===== src/rtl/tx_upmix.sv =====
// rtl/tx_upmix.sv - transmit quadrature upconverter: sample FIFO, zero-order hold, I/Q mixer, DAC word
//
// Accepts baseband I/Q samples into a 4-deep FIFO, releases one every INTERP
// clocks into a hold register, mixes the held sample as I*cos - Q*sin against
// the NCO words and drives an offset-binary 8-bit DAC word.
//
// Ports:
//   clk          system clock, rising edge
//   reset        asynchronous active-high reset
//   enable       run (1) / mute (0); mute zeroes the held sample and the tick counter
//   clear_flags  synchronous clear of underrun (a same-cycle underrun wins)
//   in_valid     sample offered on i_in/q_in
//   in_ready     FIFO has room
//   i_in, q_in   signed 16-bit baseband sample
//   fsin, fcos   10-bit NCO words, only [9:2] used as signed 8-bit
//   dac_data     offset-binary DAC word
//   sample_tick  one-clock pulse after a FIFO entry is popped
//   underrun     sticky: a tick found the FIFO empty
module tx_upmix #(
    parameter int INTERP = 64,
    parameter int SHIFT  = 16
) (
    input  logic               clk,
    input  logic               reset,
    input  logic               enable,
    input  logic               clear_flags,
    input  logic               in_valid,
    output logic               in_ready,
    input  logic signed [15:0] i_in,
    input  logic signed [15:0] q_in,
    input  logic        [9:0]  fsin,
    input  logic        [9:0]  fcos,
    output logic        [7:0]  dac_data,
    output logic               sample_tick,
    output logic               underrun
);
    localparam int CW = $clog2(INTERP);

    logic signed [15:0] mem_i [4];
    logic signed [15:0] mem_q [4];
    logic        [1:0]  wr_ptr;
    logic        [1:0]  rd_ptr;
    logic        [2:0]  count;
    logic        [2:0]  count_next;
    logic        [CW-1:0] cnt;

    logic tick;
    logic empty;
    logic push;
    logic pop;

    logic signed [7:0]  c8_r;
    logic signed [7:0]  s8_r;
    logic signed [15:0] held_i;
    logic signed [15:0] held_q;
    logic signed [23:0] p_i;
    logic signed [23:0] p_q;
    logic signed [24:0] sum_r;
    logic signed [24:0] shifted;
    logic        [7:0]  sat;

    // The two NCO LSBs are dropped on purpose: the mixer runs on 8-bit trig words.
    logic unused_nco_lsbs;
    assign unused_nco_lsbs = ^{fsin[1:0], fcos[1:0]};

    assign tick  = enable && (cnt == CW'(INTERP - 1));
    assign empty = (count == 3'd0);
    assign push  = in_valid && in_ready;
    // Pop looks at the occupancy before this cycle's push, so a push into an
    // empty FIFO is not visible to a tick in the same cycle.
    assign pop   = tick && !empty;

    always_comb begin
        count_next = count;
        if (push && !pop) begin
            count_next = count + 3'd1;
        end else if (pop && !push) begin
            count_next = count - 3'd1;
        end
    end

    always_ff @(posedge clk) begin
        if (push) begin
            mem_i[wr_ptr] <= i_in;
            mem_q[wr_ptr] <= q_in;
        end
    end

    always_ff @(posedge clk or posedge reset) begin
        if (reset) begin
            wr_ptr      <= 2'd0;
            rd_ptr      <= 2'd0;
            count       <= 3'd0;
            in_ready    <= 1'b1;
            cnt         <= '0;
            sample_tick <= 1'b0;
            underrun    <= 1'b0;
        end else begin
            if (push) begin
                wr_ptr <= wr_ptr + 2'd1;
            end
            if (pop) begin
                rd_ptr <= rd_ptr + 2'd1;
            end
            count       <= count_next;
            in_ready    <= (count_next != 3'd4);
            sample_tick <= pop;
            if (!enable || tick) begin
                cnt <= '0;
            end else begin
                cnt <= cnt + 1'b1;
            end
            if (tick && empty) begin
                underrun <= 1'b1;
            end else if (clear_flags) begin
                underrun <= 1'b0;
            end
        end
    end

    // Four-stage datapath: hold/NCO capture, products, difference, DAC word.
    always_ff @(posedge clk or posedge reset) begin
        if (reset) begin
            c8_r     <= '0;
            s8_r     <= '0;
            held_i   <= '0;
            held_q   <= '0;
            p_i      <= '0;
            p_q      <= '0;
            sum_r    <= '0;
            dac_data <= 8'h80;
        end else begin
            c8_r <= fcos[9:2];
            s8_r <= fsin[9:2];
            if (!enable) begin
                held_i <= '0;
                held_q <= '0;
            end else if (tick) begin
                if (!empty) begin
                    held_i <= mem_i[rd_ptr];
                    held_q <= mem_q[rd_ptr];
                end else begin
                    held_i <= '0;
                    held_q <= '0;
                end
            end
            p_i      <= $signed({{8{held_i[15]}}, held_i}) * $signed({{16{c8_r[7]}}, c8_r});
            p_q      <= $signed({{8{held_q[15]}}, held_q}) * $signed({{16{s8_r[7]}}, s8_r});
            sum_r    <= $signed({p_i[23], p_i}) - $signed({p_q[23], p_q});
            // Offset binary: adding 128 to a two's complement byte flips its MSB.
            dac_data <= {~sat[7], sat[6:0]};
        end
    end

    always_comb begin
        shifted = sum_r >>> SHIFT;
        if (shifted > 25'sd127) begin
            sat = 8'h7F;
        end else if (shifted < -25'sd128) begin
            sat = 8'h80;
        end else begin
            sat = shifted[7:0];
        end
    end
endmodule


===== config.mk =====
export PLATFORM = asap7
export DESIGN_NAME = tx_upmix
export DESIGN_NICKNAME = d
export VERILOG_FILES = /design/src/rtl/tx_upmix.sv
export SDC_FILE = /design/constraint.sdc
export NUM_CORES = 1
export LEC_CHECK = 0
export ABC_AREA = 1
export BUFFER_PORTS_ARGS = -buffer_cell BUFx2_ASAP7_75t_R
export CORE_ASPECT_RATIO = 0.5
export CORE_MARGIN = 1
export CORE_UTILIZATION = 50
export CORNER = TC
export DETAILED_ROUTE_END_ITERATION = 7
export PLACE_DENSITY = 0.69
export SLEW_MARGIN = 0
export SYNTH_ARGS = -nofsm -noshare
export SYNTH_HDL_FRONTEND = slang
export SYNTH_SLANG_ARGS = --single-unit

===== constraint.sdc =====
# times in ps, capacitances in fF
create_clock -name clk -period 860 [get_ports clk]
set_input_delay 172 -clock clk [delete_from_list [all_inputs] [get_ports clk]]
set_output_delay 172 -clock clk [all_outputs]
set_load 3 [all_outputs]

* Yosys cells after proc, flatten, opt, wreduce, memory -nomap -nowiden
Memory sizes are Yosys's and may differ from the RTL's. Cells that the tools add are included.
Storage, ports and cells: flip-flop bits (word level) 145, memory bits (writable) 128, input bits 57, word-level logic and storage cells 59, output and inout bits 11, memories kept 2
Operators by class: muxes and demuxes 15, $mul 2, $lt $le $gt $ge 2, bitwise logic cells 1, eq/ne operators 3, add/subtract/negate cells 6, reduce and logical (&&, ||, !) cells 13
Memory list:
- mem_i | words 4, width 16, read ports 1, clocked after memory_dff 0, write ports 1, line 39 | logic signed [15:0] mem_i [4];
- mem_q | words 4, width 16, read ports 1, clocked after memory_dff 0, write ports 1, line 40 | logic signed [15:0] mem_q [4];
Operators with widths (count):
- 16-bit two-way mux | 6
- 16-bit by 8-bit multiplier with 24-bit output | 2
- 24-bit by 24-bit subtractor with 25-bit output | 1
- 8-bit two-way mux | 2
- 9-bit by 8-bit > comparator with 1-bit output, second input constant | 1
- 9-bit by 8-bit less-than comparator with 1-bit output, second input constant | 1
- 6-bit by 1-bit adder with 6-bit output, second input constant | 1
- 6-bit == test, second input constant | 1
- 1-bit logical AND | 6
- 3-bit two-way mux | 2
- 6-bit two-way mux | 1
- 2-bit by 1-bit adder with 2-bit output, second input constant | 2
- 1-bit zero test | 4
- 1-bit two-way mux | 4
- 3-bit by 1-bit adder with 3-bit output, second input constant | 1
- 3-bit zero test | 1
- 3-bit inequality test, second input constant | 1
- 3-bit by 1-bit subtractor with 3-bit output, second input constant | 1
- 2-bit by 1-bit inequality test with 1-bit output, second input constant | 1
- 2-bit nonzero test | 1
- 1-bit logical OR | 1
- 1-bit inverter | 1

* Depth between registers and ports, before layout
Gate-level depths: netlist of run 1.
depth after elaboration 7, depth in mapped cells 23, depth with buffers taken out 22

* Least setup slack after synthesis of run 1
Ideal clock, no wire load.
path kind reg-to-reg, start reg s8_r[2], end reg p_q[18], period minus slack after synthesis 645.3 ps, slack 214.7 ps, setup time 18.9 ps, required time 841.1 ps, buffers on the path 2, cell stages (with the launch flop) 20, data arrival time 626.4 ps, cells stage by stage DFFASRHQNx1 -> BUFx4f -> BUFx2 -> NOR2x1 -> FAx1 -> INVx1 -> FAx1 -> INVx1 -> FAx1 -> INVx1 -> FAx1 -> XNOR2x2 -> INVx1 -> AND2x2 -> AO221x1 -> AO21x1 -> AO21x1 -> AO21x1 -> AO21x1 -> XOR2x2
On the way: word-level cells in the longest chain between the ends 1
RTL lines:
- from (decl) | line 53 | logic signed [7:0] s8_r;
- from (signal assigned) | line 134 | s8_r <= fsin[9:2];
- 16-bit by 8-bit multiplier with 24-bit output | line 148 | p_q <= $signed({{8{held_q[15]}}, held_q}) * $signed({{16{s8_r[7]}}, s8_r});
- to (signal assigned) | line 148
- to (decl) | line 57 | logic signed [23:0] p_q;
No other way between the ends. A chain may end at the register's enable or synchronous reset.

* Worst setup path in the final report of run 1
Same ends and word-level chain as after synthesis.

==> results of run 1 <==
## routing by layer
layer  vias up  share of wire (%)
M7           -                  0
M6           0                  0
M5           0                2.2
M4          89                9.8
M3         813                 46
M2        9803                 42
M1        6669                  -
## final cells by class
cell class              count  area [sq um]
tie cells                 129         5.642
fillers                  2983         266.2
inverters                 428         19.01
repair buffers             86         6.721
clock inverters             7        0.9185
multi-input cells        1487         172.4
clock buffers              17         4.301
flip-flops and latches    257         86.23
well taps                 156         4.549
## through the flow
stage | hold slack, ps | util (%) | cell area (sq um) | power [W]
after floorplan | 44.48 | - | 291.7 | 0.0009066
after global placement | 45.35 | 52.04 | 294.5 | 0.0009368
after detailed placement | 45.25 | 52.04 | 294.5 | 0.0009403
after CTS | 45.17 | 52.97 | 299.7 | 0.001172
after global routing | 47.68 | 52.97 | 299.7 | 0.001208
final | 45.07 | 52.97 | 299.7 | 0.001167
## flip-flops by register name (all words and copies together), names as in the netlist, 8 cells and up
signal,cells
c8_r,8
s8_r,8
p_i,24
dac_data,8
sum_r,9
mem_i,64
held_i,16
held_q,16
mem_q,64
p_q,24
## worst min path at each step
| stage | to |
|---|---|
| after global routing | dac_data[7] |
| after global placement | dac_data[7] |
| after detailed placement | dac_data[7] |
| after CTS | dac_data[7] |
| final | dac_data[7] |
| after floorplan | dac_data[7] |
## cells by family (layout without fill, tap and decap cells)
kind of cell    after synthesis  count (layout)  share of synthesized area (%)
flops                       257             257                          30.14
xor+xnor                    163             163                          9.146
other cells                   1             129                        0.01529
simple gates                664             664                          21.05
compound gates              472             472                          16.72
fa+ha+maj                   188             188                          13.31
buf+inv                     542             538                          9.615
## cells in the mapped netlist (3+ instances only)
master / n
NOR2x1: 441
OAI21x1: 79
NAND2x1: 58
AO32x1: 27
BUFx3: 4
FAx1: 184
DFFASRHQNx1: 129
AND2x2: 107
AO22x1: 4
XOR2x2: 130
INVx1: 417
OR3x1: 7
AOI21x1: 42
AO21x1: 235
NAND3x1: 11
OA211x2: 3
DFFHQNx1: 128
MAJx2: 4
XNOR2x2: 31
BUFx4f: 3
BUFx2: 106
NOR3x1: 7
OA21x2: 68
NOR2x2: 5
AO221x1: 7
AND3x1: 21
INVx2: 8
## power by group
group,leakage [nW],total (W),internal (W),switching [W]
sequential,50.4,0.000570,0.000492,0.0000787
clock,7.53,0.000236,0.000110,0.000127
combinational,176,0.000360,0.000187,0.000174
total,234,0.00117,0.000788,0.000379
## worst max-delay path, delay by kind of cell, from the launching register on
| family | cells | cell delay [ps] |
|---|---|---|
| AO/OA/AOI/OAI | 6 | 179 |
| adder cells (fa/ha/maj) | 3 | 166 |
| XOR/XNOR | 3 | 123 |
| flip-flops | 1 | 122 |
| buffers and inverters | 2 | 66 |
| AND/OR/NAND/NOR | 2 | 39 |
==> key figures, run 1 <==
Clock network
  • Clock Pin Slew Worst Setup and Hold Paths: 19 ps
  • Post-cts resize count: 0
  • Clk root buf: BUFx8
  • CTS tree: built
  • Hold_buf cts: 0
  • H-Tree Depth: 1
  • Clock Tree Buf Depth: 3
  • CTS buffer count: 14
  • Clock sinks: 257
  • Worst-skew pair later-pin latency: 88 ps
  • Post-CTS setup buffer count: 0

Route
  • WL M2: 2.041 mm
  • Routed WL: 4.833 mm
  • Via count: 17370
  • Avg WL per Cell: 1.883 um
  • Routed wl M4: 472 um
  • 1st-iter DRT viols: 389
  • Detail Route Antenna Nets: 0
  • Drt drc: 0
  • M3 WL: 2.210 mm
  • Drt first pass iters: 4
  • Vias per inst: 6.768

Timing
  • Worst Skew: 11.39 ps
  • RSZ-0062 raised after global routing: false
  • Max-slew headroom: 21.68%
  • Worst Max-Slew Pin Slew: 250.6 ps
  • Final Hold Fails: 0
  • Post-route setup slack: 137.4 ps
  • Peak Freq: 1384 MHz
  • Setup violators final: 0
  • Setup total negative slack: 0 ps
  • Final Max Tran Viols: 0
  • Period minus WS final: 722.6 ps
  • Final period utilization: 84.03%

Setup path
  • CP most frequent cell: AO21x1
  • Max stage delay on crit path: 122 ps
  • Slowest-stage cell, CP: DFFASRHQNx1
  • Crit path to: p_q[18]
  • Worst Setup Start Kind: flop
  • Worst path cell trace: INVx1 > NAND2x1 > FAx1 > XOR2x2 > FAx1 > INVx1 > FAx1 > XNOR2x2 > NOR2x1 > OA21x2 > AO221x1 > AO21x1 > AO21x1 > AO21x1 > AO21x1 > XOR2x2
  • R2R setup slack: 137 ps
  • CP max FO: 11
  • WP data arrival: 786 ps
  • R2r startpoint: s8_r[2]
  • CP Class: reg2reg
  • Worst setup EP type: flop
  • Reg2reg end: p_q[18]
  • WP data required: 923 ps
  • Setup crit start: s8_r[2]
  • Worst Reg-to-Reg Cells: 16

Yosys
  • Largest cells by area after synthesis: DFFASRHQNx1 17%, NOR2x1 13%, FAx1 13%, DFFHQNx1 13%, XOR2x2 7.3%
  • Main synth FF type: DFFASRHQNx1
  • Synthesized area per cell: 0.1251 sq um
  • Unique masters post-synth: 42
  • Area share of the largest cell type after synthesis: 17.09%
  • Sequential share of the synthesized area: 30.14%
  • Netlist Area Pre-Place: 286.1 sq um
  • Synth Instances: 2287
  • Synthesized flop and latch total: 257
  • Largest area contributor in the netlist: DFFASRHQNx1
  • Synthesis Warnings: 1
  • Post-synth ARST share: 50.19%

GRT
  • Largest net degree at the start of global routing: 80
  • Gr busiest metal: M2
  • Vias in the first global route: 16240
  • GRT Total Usage: 8.932%
  • M4 Use GR: 2.094%
  • M2 usage: 24.14%
  • M3 usage: 16.48%
  • First-pass GRT wire length: 8.087 mm
  • GRT overflow: 0

Floorplan
  • Core Area: 565.9 sq um
  • IO Pins: 68
  • Die X: 35.83 um
  • Initial core utilization: 50.56%
  • Die Ht: 18.92 um
  • Row Count: 62
  • Overall die area: 677.7 sq um

Layout
  • Ant. Diodes: 0
  • Most common cell after layout, fill and taps aside: NOR2x1
  • Layout area overhead: 4.749%
  • Layout cell share with drive strength beyond 1: 19.87%
  • Fin cells: 2567
  • Nets: 2644
  • Commonest cells after routing, fill and taps aside: 441 x NOR2x1, 416 x INVx1, 235 x AO21x1

Power and ir drop
  • Maximum vdd drop: 2.780 mV
  • Pwr/cell area: 3894 nW/um^2
  • Leakage dissipation: 234.3 nW

Hold path
  • Hold depth: 0
  • Hold_sp: sum_r[24]
  • Hold Path Class: reg2reg

Placed design
  • Placed Instances: 2543
  • GPL Wtd Cong: 0.5711
  • Place WS: 146.2 ps
  • Port buffer count: 63
  • DPL Wire Length: 3.715 mm

Flow run
  • Max-cap violations: 0

Outcome
  • Status: complete, no violations
No activity file was read; power rests on OpenSTA's default activity.
==> run 2: changes to the inputs <==
--- a/config.mk
+++ b/config.mk
@@ -12,7 +12,7 @@
 export CORE_UTILIZATION = 50
 export CORNER = TC
 export DETAILED_ROUTE_END_ITERATION = 7
-export PLACE_DENSITY = 0.69
+export PLACE_DENSITY = 0.71
 export SLEW_MARGIN = 0
 export SYNTH_ARGS = -nofsm -noshare
 export SYNTH_HDL_FRONTEND = slang
==> constraint.sdc (replaced) <==
# times in ps, capacitances in fF
create_clock -name clk -period 660 [get_ports clk]
set_input_delay 132 -clock clk [delete_from_list [all_inputs] [get_ports clk]]
set_output_delay 132 -clock clk [all_outputs]
set_load 3 [all_outputs]
==> run 2 against run 1 <==
  * Utilization increased by 2.4 points
  * Cell count increased by 4.8%
  * Combinational power increased by 35%
  * Largest power group unchanged
  * Clock power increased by 45%
  * Global-route usage about the same
  * Critical path type unchanged
  * Clock skew increased by 0.19 ps
==> key figures, run 2 (synthesized netlist as in run 1, its figures left out) <==
Setup path
  • Cell family with most CP delay: compound AO/OA/AOI/OAI gates (unchanged)
  • Worst setup EP type: flop (unchanged)
  • CP Class: reg2reg (unchanged)
  • R2r startpoint: s8_r[4] (was s8_r[2])
  • Max stage delay on crit path: 75 ps (was 122 ps)
  • WP data arrival: 711 ps (was 786 ps)
  • Slowest-stage cell, CP: DFFASRHQNx1 (unchanged)
  • Reg2reg end: p_q[18] (unchanged)
  • CP Depth: 16 (unchanged)
  • WP data required: 723 ps (was 923 ps)
  • Worst path cell trace: INVx1 > NAND2x1 > FAx1 > XOR2x2 > FAx1 > INVx1 > FAx1 > XNOR2x2 > NOR2x1 > OA21x2 > AO221x1 > AO21x2 > AO21x1 > AO21x1 > AO21x1 > XOR2x2 (was INVx1 > NAND2x1 > FAx1 > XOR2x2 > FAx1 > INVx1 > FAx1 > XNOR2x2 > NOR2x1 > OA21x2 > AO221x1 > AO21x1 > AO21x1 > AO21x1 > AO21x1 > XOR2x2)
  • CP Buf/Inv Count: 2 (unchanged)
  • Setup crit start: s8_r[4] (was s8_r[2])
  • Worst Reg-to-Reg Cells: 16 (unchanged)
  • CP max FO: 4 (was 11)
  • Crit path to: p_q[18] (unchanged)
  • Worst Setup Start Kind: flop (unchanged)
  • R2R setup slack: 12 ps (was 137 ps)

GRT
  • First-pass GRT wire length: 8.058 mm (was 8.087 mm)
  • Vias in the first global route: 16560 (was 16240)
  • GRT overflow: 0 (unchanged)
  • Largest net degree at the start of global routing: 65 (was 80)
  • GRT Total Usage: 8.885% (was 8.932%)

Route
  • Detail Route Antenna Nets: 0 (unchanged)
  • Vias per inst: 6.663 (was 6.768)
  • WL M2: 2.021 mm (was 2.041 mm)
  • Via count: 17930 (was 17370)
  • Drt drc: 0 (unchanged)
  • Drt first pass iters: 4 (unchanged)
  • M3 WL: 2.272 mm (was 2.210 mm)
  • Routed WL: 4.917 mm (was 4.833 mm)
  • Avg WL per Cell: 1.827 um (was 1.883 um)
  • Routed wl M4: 519 um (was 472 um)
  • 1st-iter DRT viols: 399 (was 389)

Layout
  • Layout cell share with drive strength beyond 1: 24.30% (was 19.87%)
  • Commonest cells after routing, fill and taps aside: 435 x NOR2x1, 414 x INVx1, 230 x AO21x1 (was 441 x NOR2x1, 416 x INVx1, 235 x AO21x1)
  • Most common cell after layout, fill and taps aside: NOR2x1 (unchanged)
  • Largest regs: mem_i (64), mem_q (64) (unchanged)
  • Fin cells: 2691 (was 2567)
  • Sequential Area: 86.23 sq um (unchanged)
  • Layout area overhead: 9.422% (was 4.749%)
  • Filler cells: 2969 (was 2983)
  • Nets: 2767 (was 2644)
  • Multi-input gate area in the final layout: 172.8 sq um (was 172.4 sq um)
  • Ant. Diodes: 0 (unchanged)

Clock network
  • Clk root buf: BUFx8 (unchanged)
  • H-Tree Depth: 1 (unchanged)
  • CTS tree: built (unchanged)
  • Clock Pin Slew Worst Setup and Hold Paths: 21 ps (was 19 ps)
  • Hold_buf cts: 0 (unchanged)
  • CTS buffer count: 15 (was 14)
  • Clock sinks: 257 (unchanged)
  • Clock Tree Buf Depth: 3 (unchanged)
  • Worst-skew pair later-pin latency: 90 ps (was 88 ps)

Outcome
  • Status: complete, no violations (unchanged)

Power and ir drop
  • Leakage dissipation: 259.1 nW (was 234.3 nW)
  • Pwr/cell area: 5004 nW/um^2 (was 3894 nW/um^2)
  • Tot Pwr: 0.001567 W (was 0.001167 W)
  • Maximum vdd drop: 3.735 mV (was 2.780 mV)

Floorplan
  • Row Count: 62 (unchanged)
  • Overall die area: 677.7 sq um (unchanged)
  • Core Area: 565.9 sq um (unchanged)
  • Die Ht: 18.92 um (unchanged)
  • Initial core utilization: 50.56% (unchanged)
  • Die X: 35.83 um (unchanged)
  • IO Pins: 68 (unchanged)

Placed design
  • GPL Wtd Cong: 0.5761 (was 0.5711)
  • DPL Wire Length: 3.768 mm (was 3.715 mm)
  • Place WS: 6.227 ps (was 146.2 ps)
  • Port buffer count: 63 (unchanged)
  • Placed Instances: 2598 (was 2543)

Timing
  • Post-route setup slack: 12.49 ps (was 137.4 ps)
  • Worst Skew: 11.57 ps (was 11.39 ps)
  • Worst Max-Slew Pin Slew: 217.4 ps (was 250.6 ps)
  • Period minus WS final: 647.5 ps (was 722.6 ps)
  • Setup violators final: 0 (unchanged)
  • Hold WS: 44.72 ps (was 45.07 ps)
  • Final Hold Fails: 0 (unchanged)
  • Max-slew headroom: 32.06% (was 21.68%)
  • RSZ-0062 raised after global routing: true (was false)
  • Peak Freq: 1544 MHz (was 1384 MHz)
  • Final Max Tran Viols: 0 (unchanged)
  • Final period utilization: 98.11% (was 84.03%)

Flow run
  • Max-cap violations: 0 (unchanged)

Hold path
  • Hold Path Class: in2reg (was reg2reg)
-- run 2: worst register-to-register path, stage by stage (launching register included) --
cell and delay, ps:
DFFASRHQNx1 75, INVx1 37, NAND2x1 23, FAx1 69, XOR2x2 49, FAx1 39
INVx1 18, FAx1 59, XNOR2x2 41, NOR2x1 10, OA21x2 28, AO221x1 35
AO21x2 32, AO21x1 26, AO21x1 26, AO21x1 25, XOR2x2 33
-- run 2: repair_timing --
action / CTS / global route
gates resized for setup: 0 / 22
setup endpoints to repair: 1 / 14
pin swaps: 1 / 56
gates cloned: 0 / 2
setup buffers: 0 / 65
-- run 2: layer usage --
| layer | track usage [%] | up-vias | share of wire (%) |
|---|---|---|---|
| M6 | 0 | 0 | 0 |
| M2 | 23.88 | 10100 | 41 |
| M7 | 0 | - | 0 |
| M1 | - | 6914 | - |
| M4 | 1.907 | 84 | 11 |
| M5 | 1.278 | 0 | 2.1 |
| M3 | 16.62 | 829 | 46 |
-- run 2: worst min-delay path by stage --
| stage | from | endpoint | slack, ps | cells past startpoint |
|---|---|---|---|---|
| 2_1_floorplan | sum_r[24] | dac_data[7] | 44 | 0 |
| 3_3_place_gp | sum_r[24] | dac_data[7] | 45 | 0 |
| 3_5_place_dp | sum_r[24] | dac_data[7] | 45 | 0 |
| 4_1_cts | fcos[5] | c8_r[3] | 42 | 1 |
| 5_1_grt | fcos[6] | c8_r[4] | 39 | 1 |
| 6_report | fcos[6] | c8_r[4] | 45 | 1 |
-- run 2: stage by stage --
step / TNS, ps / utilization (%) / area [sq um]
6_report: 0 / 55.33 / 313.1
5_1_grt: -26.85 / 55.33 / 313.1
4_1_cts: 0 / 54.10 / 306.2
3_5_place_dp: 0 / 53.02 / 300.0
3_3_place_gp: 0 / 53.02 / 300.0
2_1_floorplan: 0 / - / 291.7
-- run 2: layout make-up --
type	count	share of cell area, %
flip-flops and latches	257	27.54
inverters	428	6.082
multi-input cells	1487	55.18
repair buffers	208	5.979
well taps	156	1.453
clock buffers	18	1.616
clock inverters	8	0.3446
tie cells	129	1.802
-- run 2: power breakdown --
part / leakage, nW / total [W] / switching, W / internal [W]
Combinational: 200 / 0.000487 / 0.000234 / 0.000252
Clock: 9.06 / 0.000342 / 0.000171 / 0.000171
Sequential: 50.4 / 0.000738 / 0.0000969 / 0.000641
